Note: the PDK is modified. The flow below ran on IHP SG13G2 with a modified .lib file, in which the cells' delays, pin capacitances and power were randomly rescaled. The results are therefore not those of the original IHP SG13G2. The other PDK files (.lef, .gds, wire RC) are unchanged.

File: src/rtl/cpu_pkg.sv
// Shared pipeline definitions for the memory-access stage and the stages around it.
package cpu_pkg;

    localparam int DW_DEF = 8;
    localparam int AW_DEF = 8;
    localparam int RW_DEF = 3;

    // Memory operation requested by execute.
    typedef enum logic [1:0] {
        MEM_NONE = 2'b00,
        MEM_LD   = 2'b01,
        MEM_ST   = 2'b10,
        MEM_RSV  = 2'b11
    } memcr_e;

    // Writeback mux select; the writeback stage decodes the same values.
    typedef enum logic [1:0] {
        WB_ALU = 2'b00,
        WB_DM  = 2'b01,
        WB_MOV = 2'b10,
        WB_EA  = 2'b11
    } wbcr_e;

    // Memory stage controller state.
    typedef enum logic {
        IDLE    = 1'b0,
        RD_WAIT = 1'b1
    } mem_state_e;

endpackage

File: src/rtl/mem_stage_if.sv
// EX/MEM inputs and MEM/WB outputs of the memory-access stage.
// Handshake: the EX/MEM register presents an instruction whenever ex_valid=1.
// A cycle with ex_valid=1 and mem_busy=0 consumes the instruction. While
// mem_busy=1, upstream must hold every EX/MEM input stable for one more cycle.
// Downstream sees a new instruction exactly on cycles where wb_valid=1.
interface mem_stage_if
    import cpu_pkg::*;
#(
    parameter int DW = DW_DEF,
    parameter int AW = AW_DEF,
    parameter int RW = RW_DEF
);
    logic          ex_valid;
    logic [DW-1:0] ALUD;
    logic [AW-1:0] EA;
    logic [DW-1:0] MOVD;
    logic [DW-1:0] STD;
    logic [1:0]    MEMCR;
    logic [1:0]    WBCR_in;
    logic [RW-1:0] RD_in;
    logic          RWE_in;

    logic          mem_busy;
    logic [DW-1:0] IALUD;
    logic [DW-1:0] IDM;
    logic [DW-1:0] IMOV;
    logic [DW-1:0] Iea2;
    logic [1:0]    WBCR;
    logic [RW-1:0] wb_rd;
    logic          wb_we;
    logic          wb_valid;
    logic          cr_err;

    // Execute/writeback side.
    modport master (
        output ex_valid, ALUD, EA, MOVD, STD, MEMCR, WBCR_in, RD_in, RWE_in,
        input  mem_busy, IALUD, IDM, IMOV, Iea2, WBCR, wb_rd, wb_we, wb_valid, cr_err
    );

    // Memory stage side.
    modport slave (
        input  ex_valid, ALUD, EA, MOVD, STD, MEMCR, WBCR_in, RD_in, RWE_in,
        output mem_busy, IALUD, IDM, IMOV, Iea2, WBCR, wb_rd, wb_we, wb_valid, cr_err
    );

endinterface

File: src/rtl/mem_stage_data_mem.sv
// Single-port data memory: synchronous write, registered read, contents not reset.
module data_mem #(
    parameter int DW = 8,
    parameter int AW = 8
) (
    input  logic          clk,
    input  logic          i_en,
    input  logic          i_we,
    input  logic [AW-1:0] i_addr,
    input  logic [DW-1:0] i_wdata,
    output logic [DW-1:0] o_rdata
);

    logic [DW-1:0] r_mem [0:(1<<AW)-1];
    logic [DW-1:0] r_rdata;

    // One access per cycle: write when i_we, otherwise a read landing next cycle.
    always_ff @(posedge clk) begin
        if (i_en) begin
            if (i_we) begin
                r_mem[i_addr] <= i_wdata;
            end else begin
                r_rdata <= r_mem[i_addr];
            end
        end
    end

    assign o_rdata = r_rdata;

endmodule

File: src/rtl/mem_stage.sv
// Memory-access stage: byte loads/stores and the MEM/WB pipeline register.
module mem_stage
    import cpu_pkg::*;
#(
    parameter int DW = DW_DEF,
    parameter int AW = AW_DEF,
    parameter int RW = RW_DEF
) (
    input  logic         clk,
    input  logic         rst_n,
    mem_stage_if.slave   bus,
    output mem_state_e   o_state
);

    mem_state_e    r_state;
    mem_state_e    w_next;
    memcr_e        w_cr;
    logic          w_ld;
    logic          w_pass;
    logic          w_st;
    logic          w_rsv;
    logic          w_mem_en;
    logic          w_mem_we;
    logic          w_busy;
    logic [DW-1:0] w_rdata;
    logic [DW-1:0] w_ea_ext;

    // Load holding registers, filled on the issue edge and drained from RD_WAIT.
    logic [DW-1:0] r_h_alud;
    logic [DW-1:0] r_h_movd;
    logic [DW-1:0] r_h_ea;
    logic [1:0]    r_h_wbcr;
    logic [RW-1:0] r_h_rd;
    logic          r_h_rwe;

    // MEM/WB register.
    logic [DW-1:0] r_ialud;
    logic [DW-1:0] r_idm;
    logic [DW-1:0] r_imov;
    logic [DW-1:0] r_iea2;
    logic [1:0]    r_wbcr;
    logic [RW-1:0] r_wb_rd;
    logic          r_wb_we;
    logic          r_wb_valid;
    logic          r_cr_err;

    assign w_cr     = memcr_e'(bus.MEMCR);
    assign w_ea_ext = DW'(bus.EA);

    data_mem #(.DW(DW), .AW(AW)) u_data_mem (
        .clk     (clk),
        .i_en    (w_mem_en),
        .i_we    (w_mem_we),
        .i_addr  (bus.EA),
        .i_wdata (bus.STD),
        .o_rdata (w_rdata)
    );

    // State register.
    always_ff @(posedge clk or negedge rst_n) begin
        if (!rst_n) begin
            r_state <= IDLE;
        end else begin
            r_state <= w_next;
        end
    end

    // Next state and per-cycle control; RD_WAIT ignores the EX inputs entirely.
    always_comb begin
        w_next   = r_state;
        w_ld     = 1'b0;
        w_pass   = 1'b0;
        w_st     = 1'b0;
        w_rsv    = 1'b0;
        w_mem_en = 1'b0;
        w_mem_we = 1'b0;
        w_busy   = 1'b0;
        case (r_state)
            IDLE: begin
                if (bus.ex_valid) begin
                    case (w_cr)
                        MEM_LD: begin
                            w_ld     = 1'b1;
                            w_busy   = 1'b1;
                            w_mem_en = 1'b1;
                            w_next   = RD_WAIT;
                        end
                        MEM_ST: begin
                            w_pass   = 1'b1;
                            w_st     = 1'b1;
                            w_mem_en = 1'b1;
                            w_mem_we = 1'b1;
                        end
                        MEM_RSV: begin
                            w_pass = 1'b1;
                            w_rsv  = 1'b1;
                        end
                        default: begin
                            w_pass = 1'b1;
                        end
                    endcase
                end
            end
            RD_WAIT: begin
                w_next = IDLE;
            end
            default: begin
                w_next = IDLE;
            end
        endcase
    end

    // Capture the load's side-band fields while the RAM read is in flight.
    always_ff @(posedge clk or negedge rst_n) begin
        if (!rst_n) begin
            r_h_alud <= '0;
            r_h_movd <= '0;
            r_h_ea   <= '0;
            r_h_wbcr <= '0;
            r_h_rd   <= '0;
            r_h_rwe  <= 1'b0;
        end else if (w_ld) begin
            r_h_alud <= bus.ALUD;
            r_h_movd <= bus.MOVD;
            r_h_ea   <= w_ea_ext;
            r_h_wbcr <= bus.WBCR_in;
            r_h_rd   <= bus.RD_in;
            r_h_rwe  <= bus.RWE_in;
        end
    end

    // MEM/WB register: non-loads register directly, loads complete from RD_WAIT.
    always_ff @(posedge clk or negedge rst_n) begin
        if (!rst_n) begin
            r_ialud    <= '0;
            r_idm      <= '0;
            r_imov     <= '0;
            r_iea2     <= '0;
            r_wbcr     <= '0;
            r_wb_rd    <= '0;
            r_wb_we    <= 1'b0;
            r_wb_valid <= 1'b0;
        end else if (r_state == RD_WAIT) begin
            r_ialud    <= r_h_alud;
            r_idm      <= w_rdata;
            r_imov     <= r_h_movd;
            r_iea2     <= r_h_ea;
            r_wbcr     <= r_h_wbcr;
            r_wb_rd    <= r_h_rd;
            r_wb_we    <= r_h_rwe;
            r_wb_valid <= 1'b1;
        end else if (w_pass) begin
            r_ialud    <= bus.ALUD;
            r_imov     <= bus.MOVD;
            r_iea2     <= w_ea_ext;
            r_wbcr     <= bus.WBCR_in;
            r_wb_rd    <= bus.RD_in;
            r_wb_we    <= bus.RWE_in & ~w_st;
            r_wb_valid <= 1'b1;
        end else begin
            r_wb_we    <= 1'b0;
            r_wb_valid <= 1'b0;
        end
    end

    // Sticky flag for the reserved memory-control encoding.
    always_ff @(posedge clk or negedge rst_n) begin
        if (!rst_n) begin
            r_cr_err <= 1'b0;
        end else if (w_rsv) begin
            r_cr_err <= 1'b1;
        end
    end

    assign bus.mem_busy = w_busy;
    assign bus.IALUD    = r_ialud;
    assign bus.IDM      = r_idm;
    assign bus.IMOV     = r_imov;
    assign bus.Iea2     = r_iea2;
    assign bus.WBCR     = r_wbcr;
    assign bus.wb_rd    = r_wb_rd;
    assign bus.wb_we    = r_wb_we;
    assign bus.wb_valid = r_wb_valid;
    assign bus.cr_err   = r_cr_err;
    assign o_state      = r_state;

endmodule
File: src/flat_wrapper.sv
// flat-port wrapper written by rule: the top's interface ports become plain ports
module mem_stage_flat import cpu_pkg::*;
#(
    parameter int DW = DW_DEF,
    parameter int AW = AW_DEF,
    parameter int RW = RW_DEF
)
  (clk, rst_n, o_state, bus_ex_valid, bus_ALUD, bus_EA, bus_MOVD, bus_STD, bus_MEMCR, bus_WBCR_in, bus_RD_in, bus_RWE_in, bus_mem_busy, bus_IALUD, bus_IDM, bus_IMOV, bus_Iea2, bus_WBCR, bus_wb_rd, bus_wb_we, bus_wb_valid, bus_cr_err);
  mem_stage_if #(.DW(DW), .AW(AW), .RW(RW)) bus_i ();
  input  logic clk;
  input  logic rst_n;
  output mem_state_e o_state;
  input wire logic [$bits(bus_i.ex_valid)-1:0] bus_ex_valid;
  input wire logic [$bits(bus_i.ALUD)-1:0] bus_ALUD;
  input wire logic [$bits(bus_i.EA)-1:0] bus_EA;
  input wire logic [$bits(bus_i.MOVD)-1:0] bus_MOVD;
  input wire logic [$bits(bus_i.STD)-1:0] bus_STD;
  input wire logic [$bits(bus_i.MEMCR)-1:0] bus_MEMCR;
  input wire logic [$bits(bus_i.WBCR_in)-1:0] bus_WBCR_in;
  input wire logic [$bits(bus_i.RD_in)-1:0] bus_RD_in;
  input wire logic [$bits(bus_i.RWE_in)-1:0] bus_RWE_in;
  output wire logic [$bits(bus_i.mem_busy)-1:0] bus_mem_busy;
  output wire logic [$bits(bus_i.IALUD)-1:0] bus_IALUD;
  output wire logic [$bits(bus_i.IDM)-1:0] bus_IDM;
  output wire logic [$bits(bus_i.IMOV)-1:0] bus_IMOV;
  output wire logic [$bits(bus_i.Iea2)-1:0] bus_Iea2;
  output wire logic [$bits(bus_i.WBCR)-1:0] bus_WBCR;
  output wire logic [$bits(bus_i.wb_rd)-1:0] bus_wb_rd;
  output wire logic [$bits(bus_i.wb_we)-1:0] bus_wb_we;
  output wire logic [$bits(bus_i.wb_valid)-1:0] bus_wb_valid;
  output wire logic [$bits(bus_i.cr_err)-1:0] bus_cr_err;
  assign bus_i.ex_valid = bus_ex_valid;
  assign bus_i.ALUD = bus_ALUD;
  assign bus_i.EA = bus_EA;
  assign bus_i.MOVD = bus_MOVD;
  assign bus_i.STD = bus_STD;
  assign bus_i.MEMCR = bus_MEMCR;
  assign bus_i.WBCR_in = bus_WBCR_in;
  assign bus_i.RD_in = bus_RD_in;
  assign bus_i.RWE_in = bus_RWE_in;
  assign bus_mem_busy = bus_i.mem_busy;
  assign bus_IALUD = bus_i.IALUD;
  assign bus_IDM = bus_i.IDM;
  assign bus_IMOV = bus_i.IMOV;
  assign bus_Iea2 = bus_i.Iea2;
  assign bus_WBCR = bus_i.WBCR;
  assign bus_wb_rd = bus_i.wb_rd;
  assign bus_wb_we = bus_i.wb_we;
  assign bus_wb_valid = bus_i.wb_valid;
  assign bus_cr_err = bus_i.cr_err;
  mem_stage #(.DW(DW), .AW(AW), .RW(RW)) u_core (.clk(clk), .rst_n(rst_n), .bus(bus_i), .o_state(o_state));
endmodule
File: config.mk
export PLATFORM = ihp-sg13g2
export DESIGN_NAME = mem_stage_flat
export DESIGN_NICKNAME = d
export VERILOG_FILES = /design/src/rtl/cpu_pkg.sv /design/src/rtl/mem_stage_if.sv /design/src/rtl/mem_stage_data_mem.sv /design/src/rtl/mem_stage.sv /design/src/flat_wrapper.sv
export SDC_FILE = /design/constraint.sdc
export NUM_CORES = 2
export LEC_CHECK = 0
export BUFFER_PORTS_ARGS = -buffer_cell sg13g2_buf_4
export CAP_MARGIN = 20
export CORE_AREA = 30 30 606 609
export DETAILED_ROUTE_END_ITERATION = 8
export DIE_AREA = 0 0 636 639
export LIB_FILES = /design/modified/sg13g2_stdcell_typ_1p20V_25C.lib
export PLACE_DENSITY = 0.78
export SLEW_MARGIN = 10
export SYNTH_ARGS = -nofsm -noshare
export SYNTH_HDL_FRONTEND = slang
export SYNTH_SLANG_ARGS = --single-unit
File: constraint.sdc
create_clock -name clk -period 1.05 [get_ports clk]
set_input_delay 0.1575 -clock clk [delete_from_list [all_inputs] [get_ports clk]]
set_output_delay 0.1575 -clock clk [all_outputs]
set_load 0.005 [all_outputs]
File: ihp-sg13g2_excerpts/config.mk
# Excerpt of ihp-sg13g2/config.mk
# A value set with ?= is a default, which the design's own settings replace.
export DONT_USE_CELLS += \
sg13g2_lgcp_1 \
sg13g2_sighold \
sg13g2_slgcp_1 \
sg13g2_dfrbp_2
export IO_PLACER_V ?= Metal2
export IO_PLACER_H ?= Metal3
export MIN_ROUTING_LAYER    ?= Metal2
export MAX_ROUTING_LAYER    ?= Metal5
File: ihp-sg13g2_excerpts/tech.lef
# Excerpt of ihp-sg13g2/lef/sg13g2_tech.lef
LAYER Metal2
  TYPE ROUTING ;
  DIRECTION VERTICAL ;
  PITCH 0.48 ;
  WIDTH 0.20 ;
END Metal2
LAYER Metal3
  TYPE ROUTING ;
  DIRECTION HORIZONTAL ;
  PITCH 0.42 ;
  WIDTH 0.20 ;
END Metal3
LAYER Metal4
  TYPE ROUTING ;
  DIRECTION VERTICAL ;
  PITCH 0.48 ;
  WIDTH 0.20 ;
END Metal4
LAYER Metal5
  TYPE ROUTING ;
  DIRECTION HORIZONTAL ;
  PITCH 0.42 ;
  WIDTH 0.20 ;
END Metal5
# Excerpt of ihp-sg13g2/lef/sg13g2_stdcell.lef
SITE CoreSite
  CLASS CORE ;
  SIZE 0.48 BY 3.78 ;
END CoreSite
File: ihp-sg13g2_excerpts/setRC.tcl
# Excerpt of ihp-sg13g2/setRC.tcl
# kohm/um and pF/um, for estimates until the routed wires are extracted.
set_layer_rc -layer Metal2 -resistance 2.53519E-03 -capacitance 1.69121E-04
set_layer_rc -layer Metal3 -resistance 1.54329E-03 -capacitance 1.82832E-04
set_layer_rc -layer Metal4 -resistance 6.31424E-04 -capacitance 1.66454E-04
set_layer_rc -layer Metal5 -resistance 6.84051E-04 -capacitance 8.57431E-05
set_wire_rc -signal -resistance 2.07259E-03 -capacitance 1.73072E-04
set_wire_rc -clock -resistance 2.48603E-03 -capacitance 1.44812E-04
File: ihp-sg13g2_excerpts/modified/cells.lib
/* modified .lib (not the original values) */
/* An excerpt, not the whole library; the values are the modified ones that the flow read. Cells:
   for some kinds of gate, the type with the most total area after synthesis. Some cells of the
   worst setup path after layout are included. Delay tables are given for some arcs of that path,
   cut to the rows and columns near its slews and loads. Where several tables fit an arc's edges,
   the slowest sets its delay; tables that set no delay on this path are left out. The other tables
   are samples, cut to their first index points. Everything else is left out. */
/* /design/modified/sg13g2_stdcell_typ_1p20V_25C.lib (modified) */
library (sg13g2_stdcell_typ_1p20V_25C) {
  delay_model : table_lookup;
  capacitive_load_unit (1,pf);
  leakage_power_unit : "1pW";
  time_unit : "1ns";
  voltage_unit : "1V";
  input_threshold_pct_fall : 50;
  input_threshold_pct_rise : 50;
  nom_voltage : 1.2;
  output_threshold_pct_fall : 50;
  output_threshold_pct_rise : 50;
  slew_lower_threshold_pct_fall : 20;
  slew_lower_threshold_pct_rise : 20;
  slew_upper_threshold_pct_fall : 80;
  slew_upper_threshold_pct_rise : 80;
  power_lut_template (POWER_7x7ds1) {
    variable_1 : input_transition_time;
    variable_2 : total_output_net_capacitance;
  }
  lu_table_template (TIMING_DELAY_7x7ds1) {
    variable_1 : input_net_transition;
    variable_2 : total_output_net_capacitance;
  }
  power_lut_template (passive_POWER_7x1ds1) {
    variable_1 : input_transition_time;
  }
  cell (sg13g2_a22oi_1) {
    area : 10.8486;
    cell_leakage_power : 104.149;
    pin (Y) {
      direction : "output";
      function : "!((A1*A2)+(B1*B2))";
      timing () {
        related_pin : "B1";
        timing_sense : negative_unate;
        timing_type : combinational;
        when : "(A1 * !A2)";
        cell_fall (TIMING_DELAY_7x7ds1) {
          index_1 ("0.0186, 0.0966, 0.174");
          index_2 ("0.001, 0.0234");
          values ( \
            "0.0357534, 0.120596", \
            "0.0592172, 0.154495", \
            "0.0734821, 0.183234" \
          );
        }
      }
    }
    pin (A1) {
      direction : "input";
      capacitance : 0.00325879;
    }
    pin (A2) {
      direction : "input";
      capacitance : 0.00325047;
    }
    pin (B1) {
      direction : "input";
      capacitance : 0.00318976;
    }
    pin (B2) {
      direction : "input";
      capacitance : 0.00316616;
    }
  }
  cell (sg13g2_and2_1) {
    area : 9.072;
    cell_leakage_power : 126.601;
    pin (X) {
      direction : "output";
      function : "(A*B)";
    }
    pin (A) {
      direction : "input";
      capacitance : 0.00246628;
    }
    pin (B) {
      direction : "input";
      capacitance : 0.00246004;
    }
  }
  cell (sg13g2_and4_2) {
    area : 16.3296;
    pin (X) {
      direction : "output";
      function : "(A*B*C*D)";
      timing () {
        related_pin : "D";
        timing_sense : positive_unate;
        timing_type : combinational;
        cell_rise (TIMING_DELAY_7x7ds1) {
          index_1 ("0.0186, 0.0966, 0.174");
          index_2 ("0.001, 0.0468");
          values ( \
            "0.109193, 0.173512", \
            "0.12779, 0.192351", \
            "0.141903, 0.206983" \
          );
        }
      }
    }
    pin (A) {
      direction : "input";
      capacitance : 0.00230246;
    }
    pin (B) {
      direction : "input";
      capacitance : 0.0024178;
    }
    pin (C) {
      direction : "input";
      capacitance : 0.00241568;
    }
    pin (D) {
      direction : "input";
      capacitance : 0.00242219;
    }
  }
  cell (sg13g2_buf_2) {
    area : 9.072;
    pin (X) {
      direction : "output";
      function : "A";
      timing () {
        related_pin : "A";
        timing_sense : positive_unate;
        timing_type : combinational;
        cell_rise (TIMING_DELAY_7x7ds1) {
          index_1 ("0.0966, 0.174, 0.3294");
          index_2 ("0.001, 0.0468");
          values ( \
            "0.0691962, 0.121895", \
            "0.0871224, 0.140917", \
            "0.113066, 0.169991" \
          );
        }
      }
    }
    pin (A) {
      direction : "input";
      capacitance : 0.00269784;
    }
  }
  cell (sg13g2_buf_8) {
    area : 23.5872;
    cell_leakage_power : 339.418;
    pin (X) {
      direction : "output";
      function : "A";
      internal_power () {
        related_pin : "A";
        rise_power (POWER_7x7ds1) {
          index_1 ("0.0186, 0.0966");
          index_2 ("0.001, 0.1872");
          values ( \
            "0.0394894, 0.0440058", \
            "0.0387115, 0.0418367" \
          );
        }
      }
    }
    pin (A) {
      direction : "input";
      capacitance : 0.00882275;
    }
  }
  cell (sg13g2_dfrbpq_1) {
    area : 48.9888;
    cell_leakage_power : 250.153;
    pin (Q) {
      direction : "output";
      function : "IQ";
      timing () {
        related_pin : "CLK";
        timing_sense : non_unate;
        timing_type : rising_edge;
        cell_rise (TIMING_DELAY_7x7ds1) {
          index_1 ("0.0186, 0.0966, 0.174");
          index_2 ("0.001, 0.0234");
          values ( \
            "0.134428, 0.190538", \
            "0.166739, 0.223344", \
            "0.188815, 0.245315" \
          );
        }
      }
    }
    pin (CLK) {
      direction : "input";
      capacitance : 0.00268659;
      internal_power () {
        rise_power (passive_POWER_7x1ds1) {
          index_1 ("0.0186, 0.0966");
          values ( \
            "0.00806416, 0.00778216" \
          );
        }
      }
    }
    pin (D) {
      direction : "input";
      capacitance : 0.00137703;
    }
    pin (RESET_B) {
      direction : "input";
      capacitance : 0.00493406;
    }
    ff (IQ,IQN) {
      clear : "RESET_B'";
      clocked_on : "CLK";
      next_state : "D";
    }
  }
  cell (sg13g2_inv_1) {
    area : 5.4432;
    cell_leakage_power : 54.8128;
    pin (Y) {
      direction : "output";
      function : "!(A)";
      timing () {
        related_pin : "A";
        timing_sense : negative_unate;
        timing_type : combinational;
        cell_fall (TIMING_DELAY_7x7ds1) {
          index_1 ("0.0186, 0.0966");
          index_2 ("0.0234, 0.039");
          values ( \
            "0.0382385, 0.0565022", \
            "0.0624605, 0.0824055" \
          );
        }
      }
    }
    pin (A) {
      direction : "input";
      capacitance : 0.00301082;
    }
  }
  cell (sg13g2_mux2_1) {
    area : 18.144;
    cell_leakage_power : 115.779;
    pin (X) {
      direction : "output";
      function : "(!S*A0)+(S*A1)";
      timing () {
        related_pin : "A0";
        timing_sense : positive_unate;
        timing_type : combinational;
        cell_rise (TIMING_DELAY_7x7ds1) {
          index_1 ("0.0186, 0.0966");
          index_2 ("0.001, 0.0234, 0.039");
          values ( \
            "0.0412141, 0.0780547, 0.101211", \
            "0.0597405, 0.0967547, 0.119962" \
          );
        }
      }
      internal_power () {
        related_pin : "S";
        rise_power (POWER_7x7ds1) {
          index_1 ("0.0186, 0.0966, 0.174");
          index_2 ("0.001, 0.0234, 0.039");
          values ( \
            "0.00671681, 0.00699845, 0.0070188", \
            "0.00664922, 0.00691658, 0.0069598", \
            "0.00662613, 0.0068411, 0.00688668" \
          );
        }
      }
    }
    pin (A0) {
      direction : "input";
      capacitance : 0.00367033;
    }
    pin (A1) {
      direction : "input";
      capacitance : 0.00380769;
    }
    pin (S) {
      direction : "input";
      capacitance : 0.00666641;
    }
  }
  cell (sg13g2_nand2_1) {
    area : 7.2576;
    cell_leakage_power : 77.9958;
    pin (Y) {
      direction : "output";
      function : "!(A*B)";
      timing () {
        related_pin : "A";
        timing_sense : negative_unate;
        timing_type : combinational;
        cell_rise (TIMING_DELAY_7x7ds1) {
          index_1 ("0.0966, 0.174");
          index_2 ("0.001, 0.0234, 0.039");
          values ( \
            "0.0244751, 0.0725273, 0.097603", \
            "0.0303404, 0.0914525, 0.119523" \
          );
        }
      }
    }
    pin (A) {
      direction : "input";
      capacitance : 0.0041846;
    }
    pin (B) {
      direction : "input";
      capacitance : 0.00431827;
    }
  }
  cell (sg13g2_nor2_1) {
    area : 7.2576;
    cell_leakage_power : 41.4618;
    pin (Y) {
      direction : "output";
      function : "!(A+B)";
    }
    pin (A) {
      direction : "input";
      capacitance : 0.00297987;
    }
    pin (B) {
      direction : "input";
      capacitance : 0.00286068;
    }
  }
  cell (sg13g2_nor4_1) {
    area : 10.8864;
    pin (Y) {
      direction : "output";
      function : "!(A+B+C+D)";
      timing () {
        related_pin : "D";
        timing_sense : negative_unate;
        timing_type : combinational;
        cell_rise (TIMING_DELAY_7x7ds1) {
          index_1 ("0.0186, 0.0966");
          index_2 ("0.001, 0.0234");
          values ( \
            "0.0506105, 0.241886", \
            "0.0679757, 0.259974" \
          );
        }
      }
    }
    pin (A) {
      direction : "input";
      capacitance : 0.00292701;
    }
    pin (B) {
      direction : "input";
      capacitance : 0.00294294;
    }
    pin (C) {
      direction : "input";
      capacitance : 0.00291288;
    }
    pin (D) {
      direction : "input";
      capacitance : 0.00277594;
    }
  }
  cell (sg13g2_o21ai_1) {
    area : 9.072;
    cell_leakage_power : 101.312;
    pin (Y) {
      direction : "output";
      function : "!((A1+A2)*B1)";
      timing () {
        related_pin : "A1";
        timing_sense : negative_unate;
        timing_type : combinational;
        cell_rise (TIMING_DELAY_7x7ds1) {
          index_1 ("0.0186, 0.0966, 0.174");
          index_2 ("0.001, 0.0234, 0.039");
          values ( \
            "0.0387681, 0.129704, 0.191971", \
            "0.055302, 0.148499, 0.21093", \
            "0.0660527, 0.164584, 0.227243" \
          );
        }
      }
    }
    pin (A1) {
      direction : "input";
      capacitance : 0.00438302;
    }
    pin (A2) {
      direction : "input";
      capacitance : 0.00434278;
    }
    pin (B1) {
      direction : "input";
      capacitance : 0.00417252;
    }
  }
  cell (sg13g2_or4_1) {
    area : 14.5152;
    cell_leakage_power : 84.3941;
    pin (X) {
      direction : "output";
      function : "(A+B+C+D)";
      timing () {
        related_pin : "A";
        timing_sense : positive_unate;
        timing_type : combinational;
        cell_rise (TIMING_DELAY_7x7ds1) {
          index_1 ("0.0186, 0.0966, 0.174");
          index_2 ("0.001, 0.0234, 0.039");
          values ( \
            "0.033775, 0.0685955, 0.090688", \
            "0.055315, 0.090059, 0.112159", \
            "0.0701995, 0.105561, 0.127581" \
          );
        }
      }
    }
    pin (A) {
      direction : "input";
      capacitance : 0.00331245;
    }
    pin (B) {
      direction : "input";
      capacitance : 0.00319635;
    }
    pin (C) {
      direction : "input";
      capacitance : 0.00315442;
    }
    pin (D) {
      direction : "input";
      capacitance : 0.00304933;
    }
  }
  cell (sg13g2_tiehi) {
    area : 7.2576;
    cell_leakage_power : 58.6468;
    pin (L_HI) {
      direction : "output";
      function : "1";
    }
  }
}
(results with the modified .lib)
Cells and area after synthesis, for the excerpt's cell types
{ "synth_cells_by_type": {"columns": ["cell_type", "count", "area_um2"], "rows": [
  ["dfrbpq_1", 2127, 104199.2],
  ["mux2_1", 2139, 38810.0],
  ["buf_8", 254, 5991.1],
  ["nand2_1", 261, 1894.2],
  ["a22oi_1", 93, 1008.9],
  ["o21ai_1", 80, 725.8],
  ["and2_1", 42, 381.0],
  ["buf_2", 36, 326.6],
  ["nor2_1", 41, 297.6],
  ["nor4_1", 13, 141.5],
  ["inv_1", 15, 81.6],
  ["or4_1", 4, 58.1],
  ["tiehi", 1, 7.3],
  ["other types (24)", 1478, 31169.6],
  ["total", 6584, 185092.5]
]} }

Cell delays on the worst setup path of the routed design
Loads are pin plus wire capacitance. Wire resistance can move a delay away from a plain table lookup.
{ "layout_path_start": {"kind": "input port to flip-flop", "port_arrival_ns": 0.1575} }
{ "layout_arcs": {"columns": ["cell_type", "pins", "edge_in_out", "wire_delay_in_ns", "input_transition_ns", "output_load_pF", "cell_delay_ns"], "rows": [
  ["buf_4", "A->X", "rise->rise", 0.0002, 0.0004, 0.0709, 0.0838],
  ["dlygate4sd3_1", "A->X", "rise->rise", 0.0040, 0.0640, 0.0473, 0.3796],
  ["buf_8", "A->X", "rise->rise", 0.0028, 0.1496, 0.0576, 0.0980],
  ["inv_1", "A->Y", "rise->fall", 0.0014, 0.0336, 0.0250, 0.0447],
  ["buf_8", "A->X", "fall->fall", 0.0004, 0.0435, 0.1097, 0.0780],
  ["buf_2", "A->X", "fall->fall", 0.0107, 0.0482, 0.0441, 0.0979],
  ["buf_1", "A->X", "fall->fall", 0.0009, 0.0595, 0.0466, 0.1306],
  ["nand2_1", "A->Y", "fall->rise", 0.0012, 0.1101, 0.0045, 0.0333],
  ["a21oi_1", "A2->Y", "rise->fall", 0.0000, 0.0254, 0.0059, 0.0612],
  ["buf_4", "A->X", "fall->fall", 0.0000, 0.0517, 0.0298, 0.0723],
  ["nor4_1", "D->Y", "fall->rise", 0.0014, 0.0276, 0.0222, 0.2333],
  ["buf_2", "A->X", "rise->rise", 0.0006, 0.2935, 0.0079, 0.1155],
  ["and4_2", "D->X", "rise->rise", 0.0001, 0.0292, 0.0266, 0.1472],
  ["a22oi_1", "B1->Y", "rise->fall", 0.0009, 0.0567, 0.0024, 0.0527]
]} }
{ "layout_capture": {"arrival_time_ns": 1.8102, "required_time_ns": 1.2599, "path_slack_ns": -0.5503} }

(results with the modified .lib)
==> qor.txt <==
CP startpoint kind -> primary input
Dominant cells by area after synthesis -> dfrbpq_1, mux2_1, mux4_1
First-pass GRT wire length -> 600000 um
Total track usage -> 0.130
DRT antenna net count -> 0
Die area -> 0.406 mm^2
Initial antenna violation count -> 0
Reg power frac -> 0.474
Combinational fraction of design power -> 0.055
Final Hold Vio Count -> 0
Average size of a mapped cell -> 28.1 um^2
Distinct cell type count of the synthesized netlist -> 37
CP Data Required Time -> 1.26 ns
Commonest cells after routing, fill and taps aside -> mux2_1, dfrbpq_1, tiehi
Final instance area -> 0.234 mm^2
Rel. slew slack -> 0.842
CP Data Arrival Time -> 1.81 ns
Clk buf depth -> 4
RR Startpoint -> u_core.o_state
P&R area growth vs syn -> 26.7%
Compound-cell area share of the yosys netlist -> 0.0164
Post-layout net count -> 10300
CTS buffer count -> 347
YS warnings -> 1
Max frequency -> 625 MHz
CTS clock-pin slew for the worst setup and hold paths -> 0.02 ns
Clk root buf -> buf_16
Crit Path Max Fanout -> 7
Vias per cell -> 6.42
DRT Wirelength -> 430000 um
Critical path's slowest cell -> dlygate4sd3_1
Chip width -> 636 um
Most common cell after layout, fill and taps aside -> mux2_1
Fraction of layout cells with a size suffix above 1 -> 0.181
Final routed DRC violation total -> 0
Main combinational cell family by area after synthesis -> multiplexers
VDD IR max -> 19.9 mV
Critical Path End Type -> register
DRT Pass-1 Iters -> 5
Drt wl/cell -> 41.6 um
Tmin final -> 1.60 ns
Register bit total from synthesis -> 2127
Largest net degree at the start of global routing -> 17
Clock Sinks -> 2127
Pwr Density -> 743 mW/mm^2
Top cell type by total area after synthesis -> dfrbpq_1
Hold_sp -> u_core.r_h_ea[7]
Failing checks -> fanout limit, setup timing
Slowest stage delay, CP -> 0.38 ns
Die span in y -> 639 um
Clk Latency, worst-skew pair -> 0.41 ns
CP Buf/Inv Count -> 9
# H-tree levels -> 6
Switching pwr -> 32000 uW
Worst-Margin Slew -> 0.396 ns
DP Wirelength -> 315000 um
CTS tree -> done
Worst min path class -> register to register
Final Cycle Share -> 1.52
Pleak -> 6.88 uW
Top Family by Delay on Critical Path -> buffers and inverters
Register area share after synthesis -> 0.563
Unrepaired setup endpoints after global routing -> yes
Multiplexer share of the synthesized area -> 0.320
Setup TNS -> -400.90 ns
Share of the synthesized area in the top cell type -> 0.563
Setup CP Type -> primary input to register
Total power -> 174000 uW
Post-DP Area -> 0.210 mm^2
DR iter-0 viols -> 4416
Synthesized cell area -> 0.185 mm^2
Crit-path cells -> buf_4 > dlygate4sd3_1 > buf_8 > inv_1 > buf_8 > buf_2 > buf_1 > nand2_1 > a21oi_1 > buf_4 > nor4_1 > buf_2 > and4_2 > a22oi_1
Core ar. -> 0.333 mm^2
Power share of the clock group -> 0.471
Fin. max-slew vios -> 0
Simple-gate area share of the yosys netlist -> 0.0318
# rows -> 153
Skew final -> 0.101 ns
Top-level port count -> 85
Vias in the first global route -> 68700
Pint -> 142000 uW
GP Congestion -> 0.571
Worst Setup SP -> bus_EA[3]
Setup ws final -> -0.550 ns
Status -> complete, but fails checks
Tapcells -> 0
Max Cap Violations -> 0
XOR/XNOR Fraction of Synth Area -> 0
Sw Ratio -> 0.184
Total number of vias -> 66200
Max-fanout violation count -> 2
Initial Util -> 0.556
Synthesized instance count -> 6584
Final Setup Violations -> 2085
Worst hold slack -> 0.222 ns
Buffers added on ports -> 84
GR Overflow Total -> 0
Pre-CTS worst setup slack -> -0.629 ns
[worst reg2reg max path, stage by stage (launching register included)]
cell and delay (ns):
dfrbpq_2 0.16, nor2b_2 0.04, buf_2 0.06, nand2_2 0.03, nor2_2 0.08, buf_8 0.08
nand3_1 0.08, buf_8 0.08, buf_8 0.06, nor2_2 0.08, buf_8 0.08, buf_16 0.05
buf_8 0.05, nand2_2 0.04, buf_16 0.06, buf_1 0.18, mux2_1 0.11
[logic make-up (layout without fill, tap and decap cells)]
logic type / count (synthesis) / count (layout)
mux: 2676 / 2676
flops: 2127 / 2127
buf+inv: 822 / 2493
simple gates: 661 / 661
compound gates: 297 / 297
other cells: 1 / 2062
[worst paths after layout]
| kind | depth (start not counted) | slack, ns | end |
|---|---|---|---|
| max | 14 | -0.55 | u_core.u_data_mem.o_rdata[4] |
| min | 2 | 0.22 | u_core.r_h_ea[7] |
| max reg2reg | 16 | -0.37 | u_core.u_data_mem.r_mem[23][2] |
| min reg2reg | 2 | 0.22 | u_core.r_h_ea[7] |
| max in group asynchronous | 5 | 0.25 | u_core.bus.Iea2[0] |
| min in group asynchronous | 3 | 0.48 | u_core.bus.IDM[6] |
[state kept, by name, summed over array words and instances (netlist names)]
| name | count |
|---|---|
| u_core.r_h_ea | 8 |
| u_core.u_data_mem.o_rdata | 8 |
| u_core.r_h_rd | 3 |
| u_core.r_h_movd | 8 |
| u_core.bus.Iea2 | 8 |
| u_core.bus.IALUD | 8 |
| u_core.bus.wb_valid | 1 |
| u_core.bus.wb_rd | 3 |
| u_core.bus.cr_err | 1 |
| u_core.r_h_rwe | 1 |
| u_core.bus.WBCR | 2 |
| u_core.bus.wb_we | 1 |
| u_core.bus.IMOV | 8 |
| u_core.r_h_alud | 8 |
| u_core.bus.IDM | 8 |
| u_core.u_data_mem.r_mem | 2048 |
| u_core.r_h_wbcr | 2 |
| u_core.o_state | 1 |
[layout make-up]
| class | count | area (um^2) |
|---|---|---|
| Fill cell | 12500 | 98300 |
| Sequential cell | 2127 | 104000 |
| Inverter | 18 | 116 |
| Antenna cell | 6 | 32.7 |
| Clock buffer | 378 | 17100 |
| Timing Repair Buffer | 2097 | 29300 |
| Multi-Input combinational cell | 3634 | 68800 |
| Tie cell | 2056 | 14900 |
[power by group through the flow]
stage	clock network [uW]	logic (uW)	registers, uW
2_1_floorplan	0	5870	82800
3_3_place_gp	0	8550	83000
3_5_place_dp	0	8680	83100
4_1_cts	81500	8960	82600
5_1_grt	84700	10100	82800
6_report	82100	9530	82700
[through the flow]
stage,util,cells
finish,0.705,10300
global route,0.704,10300
CTS,0.694,10100
detailed placement,0.632,9637
global placement,0.632,9636
floorplan,-,8639
[synth_stat cells, drive strengths merged]
library cell and n:
nor3 24, a221oi 24, or3 2, nand2 345, or2 6, a21o 14, tiehi 1, nor2 44
and2 42, a21oi 86, nor2b 36, o21ai 80, nand3b 4, buf 804, and4 10, and3 6
or4 4, nor4 16, nand4 20, a22oi 93, mux4 537, inv 18, nand2b 38, mux2 2139
nand3 64, dfrbpq 2127
[metal layers]
metal / track usage / vias up / wire length (um)
Metal5: 0.000830 / - / 737
Metal4: 0.0127 / 65 / 25000
Metal3: 0.202 / 2250 / 183000
Metal2: 0.314 / 32100 / 221000
Metal1: - / 31800 / -
[repair_timing]
action | CTS | global route
endpoints found under the setup margin | 1682 | 2100
pin swaps | 28 | 19
cloned | 0 | 0
resized for setup | 284 | 173
setup buffers | 82 | 129
hold buffers | 47 | 53
endpoints found under the hold margin | 216 | 121
Power figures use the tool's default switching activity.
